File: src/rtl/serial_capture_reg.sv
// Serial-to-parallel capture register: assembles WIDTH-bit words LSB- or MSB-first
// and hands them to a consumer through a one-word holding register with Valid/Ack.
module serial_capture_reg #(
  parameter int WIDTH = 8
) (
  input  logic                           clk,
  input  logic                           reset,
  input  logic                           SerialIn,
  input  logic                           ShiftEn,
  input  logic                           ShiftRight,
  input  logic                           Sync,
  input  logic                           Ack,
  input  logic                           ClearOvr,
  output logic [WIDTH-1:0]               DataOut,
  output logic                           Valid,
  output logic                           Overrun,
  output logic [$clog2(WIDTH+1)-1:0]     BitCount
);

  localparam int CW = $clog2(WIDTH + 1);
  localparam logic [CW-1:0] LAST_BIT = CW'(WIDTH - 1);

  localparam logic EMPTY = 1'b0;
  localparam logic HELD  = 1'b1;

  // Handshake: Valid=1 means DataOut carries an unconsumed word; the word is
  // consumed on any rising edge where Valid=1 and Ack=1. Ack while Valid=0 has no effect.

  logic [WIDTH-1:0] sr;
  logic [CW-1:0]    bit_count;
  logic             dir_lsb;
  logic             state;
  logic             eff_dir;
  logic             shift;
  logic             complete;
  logic             ovr_set;
  logic [WIDTH-1:0] sr_next;

  // The direction is taken live on the first bit of a word, from the latch afterwards.
  always_comb begin
    eff_dir  = (bit_count == '0) ? ShiftRight : dir_lsb;
    shift    = ShiftEn && !Sync;
    sr_next  = eff_dir ? {SerialIn, sr[WIDTH-1:1]} : {sr[WIDTH-2:0], SerialIn};
    complete = shift && (bit_count == LAST_BIT);
    ovr_set  = (state == HELD) && complete && !Ack;
  end

  always_ff @(posedge clk or posedge reset) begin
    if (reset) begin
      sr        <= '0;
      bit_count <= '0;
      dir_lsb   <= 1'b1;
    end else if (Sync) begin
      sr        <= '0;
      bit_count <= '0;
    end else if (ShiftEn) begin
      sr        <= sr_next;
      bit_count <= complete ? '0 : bit_count + 1'b1;
      if (bit_count == '0) dir_lsb <= ShiftRight;
    end
  end

  // Output FSM; the state bit itself drives Valid.
  always_ff @(posedge clk or posedge reset) begin
    if (reset) begin
      state   <= EMPTY;
      DataOut <= '0;
    end else begin
      case (state)
        EMPTY: begin
          if (complete) begin
            DataOut <= sr_next;
            state   <= HELD;
          end
        end
        HELD: begin
          if (complete && Ack) DataOut <= sr_next;
          else if (Ack)        state   <= EMPTY;
        end
        default: state <= EMPTY;
      endcase
    end
  end

  // Set beats clear when a word is lost on the same edge as ClearOvr.
  always_ff @(posedge clk or posedge reset) begin
    if (reset)         Overrun <= 1'b0;
    else if (ovr_set)  Overrun <= 1'b1;
    else if (ClearOvr) Overrun <= 1'b0;
  end

  assign Valid    = state;
  assign BitCount = bit_count;

endmodule
File: config.mk
export PLATFORM = asap7
export DESIGN_NAME = serial_capture_reg
export DESIGN_NICKNAME = d
export VERILOG_FILES = /design/src/rtl/serial_capture_reg.sv
export SDC_FILE = /design/constraint.sdc
export NUM_CORES = 1
export LEC_CHECK = 0
export BUFFER_PORTS_ARGS = -buffer_cell BUFx4_ASAP7_75t_R
export CORE_AREA = 1 1 6.8 9.3
export CORNER = WC
export DETAILED_ROUTE_END_ITERATION = 8
export DIE_AREA = 0 0 7.8 10.3
export PLACE_DENSITY = 0.66
export SYNTH_ARGS = -nofsm -noshare
export SYNTH_HDL_FRONTEND = slang
export SYNTH_SLANG_ARGS = --single-unit
File: constraint.sdc
# times in ps, capacitances in fF
create_clock -name clk -period 470 [get_ports clk]
set_input_delay 23.5 -clock clk [delete_from_list [all_inputs] [get_ports clk]]
set_output_delay 23.5 -clock clk [all_outputs]
set_load 0.5 [all_outputs]
==> impl_metrics.env <==
export IMPL_place_area_um2=24.5
export IMPL_tightest_slew_ps=190
export IMPL_reg2reg_from="BitCount[2]"
export IMPL_cts_root_buf="BUFx2"
export IMPL_cp_start_kind="register"
export IMPL_vias=1489
export IMPL_final_cell_mix="INVx1, DFFASRHQNx1, TIEHIx1"
export IMPL_dpl_hpwl_um=292
export IMPL_syn_to_final_growth_pct=23.9
export IMPL_worstSetupEndpointType="register"
export IMPL_synth_distinct_cells=26
export IMPL_rsz0062_at_grt="no"
export IMPL_path_clk_slew_ps=61
export IMPL_nets=196
export IMPL_gr_max_usage_layer="M3"
export IMPL_die_area_um2=80.3
export IMPL_syn_cell_area_um2=20.3
export IMPL_drc=0
export IMPL_worst_path_max_fanout=17
export IMPL_m4_usage_pct=1.59
export IMPL_slew_headroom_pct=40.7
export IMPL_numClockSinks=23
export IMPL_period_minus_slack_ps=437
export IMPL_netlist_instances=140
export IMPL_wl_um=391
export IMPL_port_buffers=21
export IMPL_initial_core_util_pct=43.9
export IMPL_drive_gt1_share_pct=37.4
export IMPL_grt_pass1_vias=1461
export IMPL_max_cap_violations=0
export IMPL_hold_end="sr[7]"
export IMPL_mostFrequentLayoutCell="INVx1"
export IMPL_fillCellCount=266
export IMPL_ys_seq_area_share_pct=42.9
export IMPL_coreArea_um2=46.4
export IMPL_path_depth=5
export IMPL_place_congestion=0.488
export IMPL_min_path_type="input pin to register"
export IMPL_yosys_warnings=1
export IMPL_leakagePower_uw=0.272
export IMPL_fp_dieH_um=10.3
export IMPL_wl_per_cell_um=1.58
export IMPL_rows=30
export IMPL_ctsHtreeMaxLevel=1
export IMPL_maxSlewViolCount=0
export IMPL_period_share_pct=93.0
export IMPL_cp_slowest_stage_delay_ps=117
export IMPL_grtUsagem3_pct=14.4
export IMPL_timing_fmax_mhz=2290
export IMPL_ant_nets=0
export IMPL_cp_top_family="simple AND/OR/NAND/NOR gates"
export IMPL_vias_per_cell=6.03
export IMPL_cp_arrival_ps=506
export IMPL_post_cts_resized=0
export IMPL_die_w_um=7.80
export IMPL_r2r_end="DataOut[2]"
export IMPL_grt_usage_pct=6.31
export IMPL_crit_chain="OR2x2 -> OR5x1 -> BUFx2 -> OR5x1 -> OA221x2"
export IMPL_cts_buffers=3
export IMPL_finClkSkew_ps=7.89
export IMPL_grt_max_degree=19
export IMPL_clockBufferDepth=2
export IMPL_syn_avg_cell_area_um2=0.145
export IMPL_power_density_nw_per_um2=2870
export IMPL_r2r_slack_ps=33
export IMPL_use_m2_pct=12.5
export IMPL_hold_viol_final=0
export IMPL_timing_critical_path_mode_cell="OR5x1"
export IMPL_cp_required_ps=539
export IMPL_overflow=0
export IMPL_rr_worst_depth=5
export IMPL_holdPathStages=3
export IMPL_cts_tree="done"
export IMPL_path_class="register to register"
export IMPL_hp_start="Sync"
export IMPL_setup_viol=0
export IMPL_clock_latency_ps=72
export IMPL_io_pins=22
export IMPL_drt_first_pass_iters=4
export IMPL_synth_seq_cells=23
export IMPL_grt_first_pass_wirelength_um=662
export IMPL_fin_area_um2=25.2
export IMPL_startpoint="BitCount[2]"
export IMPL_finalPower_uw=72.4
export IMPL_slowest_stage="DFFASRHQNx1"
export IMPL_peakVddDrop_uv=1930
export IMPL_drtIter0Drc=40
export IMPL_cp_buffers_inverters=1
export IMPL_fin_tns_setup_ps=0
export IMPL_diodes=0
export IMPL_status="completed"
[layer usage]
layer  up-vias  wire length, um
M1         559                -
M2         843              131
M3          71              221
M4          16               29
M5           0                9
M6           0                0
M7           -                0
[worst max-delay path by stage]
stage	to
4_1_cts	DataOut[2]
6_report	DataOut[2]
5_1_grt	DataOut[2]
3_5_place_dp	DataOut[7]
3_3_place_gp	DataOut[0]
2_1_floorplan	DataOut[6]
[area by class of cell]
| cell class | instances | area (um^2) | share of cell area, % |
|---|---|---|---|
| Multi-Input combinational cell | 80 | 9.39 | 37.3 |
| Sequential cell | 23 | 8.72 | 34.6 |
| Timing Repair Buffer | 32 | 2.95 | 11.7 |
| Tap cell | 60 | 1.75 | 6.94 |
| Inverter | 25 | 1.09 | 4.34 |
| Tie cell | 23 | 1.01 | 3.99 |
| Clock buffer | 4 | 0.292 | 1.16 |
[metrics by stage]
stage               cells  util, %  setup WS (ps)  hold WS (ps)
floorplan             162        -           78.6          13.1
global placement      237     52.8           47.9          46.6
detailed placement    237     52.8           41.4          46.5
CTS                   247     54.3           35.0          4.35
global route          247     54.3           19.9          2.87
finish                247     54.3           33.0          6.84
[synth_stat cells]
cell type	n	area share (%)
AO221x1	6	4.3
OA221x2	7	8.0
AO21x1	2	0.86
OR3x1	9	3.9
OR4x1	2	1.0
TIEHIx1	1	0.22
OR2x2	2	0.86
AND4x2	1	0.57
OAI22x1	1	0.72
OA21x2	6	3.0
OA211x2	5	2.9
AO31x2	1	1.1
OR5x1	8	4.6
BUFx12f	1	1.3
BUFx6f	1	0.72
AND2x2	10	4.3
OAI21x1	2	1.1
BUFx2	7	2.5
INVx1	25	5.4
DFFASRHQNx1	23	43
NOR2x1	11	4.7
AND3x1	2	0.86
AOI211x1	1	0.86
BUFx3	2	0.86
XNOR2x2	2	1.6
NAND2x1	2	0.86
[registers in the layout, summed over array words and instances, names as in the netlist]
signal and count:
BitCount 4, DataOut 8, Overrun 1, Valid 1, dir_lsb 1, sr 8
[worst reg2reg max path, delay by kind of cell, from the launching register on]
kind            cells  stage delay (ps)
simple gates        3              209
flops               1              117
buf+inv             1               64
compound gates      1               44
[kinds of logic (layout without fill, tap and decap cells)]
| logic type | Yosys count | count (layout) | share of synthesized area (%) |
|---|---|---|---|
| buffers and inverters | 36 | 61 | 10.8 |
| DFF | 23 | 23 | 42.9 |
| and+or+nand+nor | 47 | 47 | 21.6 |
| other | 1 | 23 | 0.215 |
| xor gates and xnor gates | 2 | 2 | 1.58 |
| AOI/OAI and AO/OA | 31 | 31 | 22.9 |
[where the power goes]
part	leakage, uW	switching, uW	total (uW)	internal (uW)
Sequential	0.0445	1.56	31.7	30.0
Clock	0.00377	13.4	20.2	6.77
Combinational	0.224	11.7	20.5	8.56
[what timing repair did]
item	4_1_cts	5_1_grt
hold endpoints to repair	7	0
setup buffers	0	0
hold buffers	6	0
No activity file was read; power rests on OpenSTA's default activity.
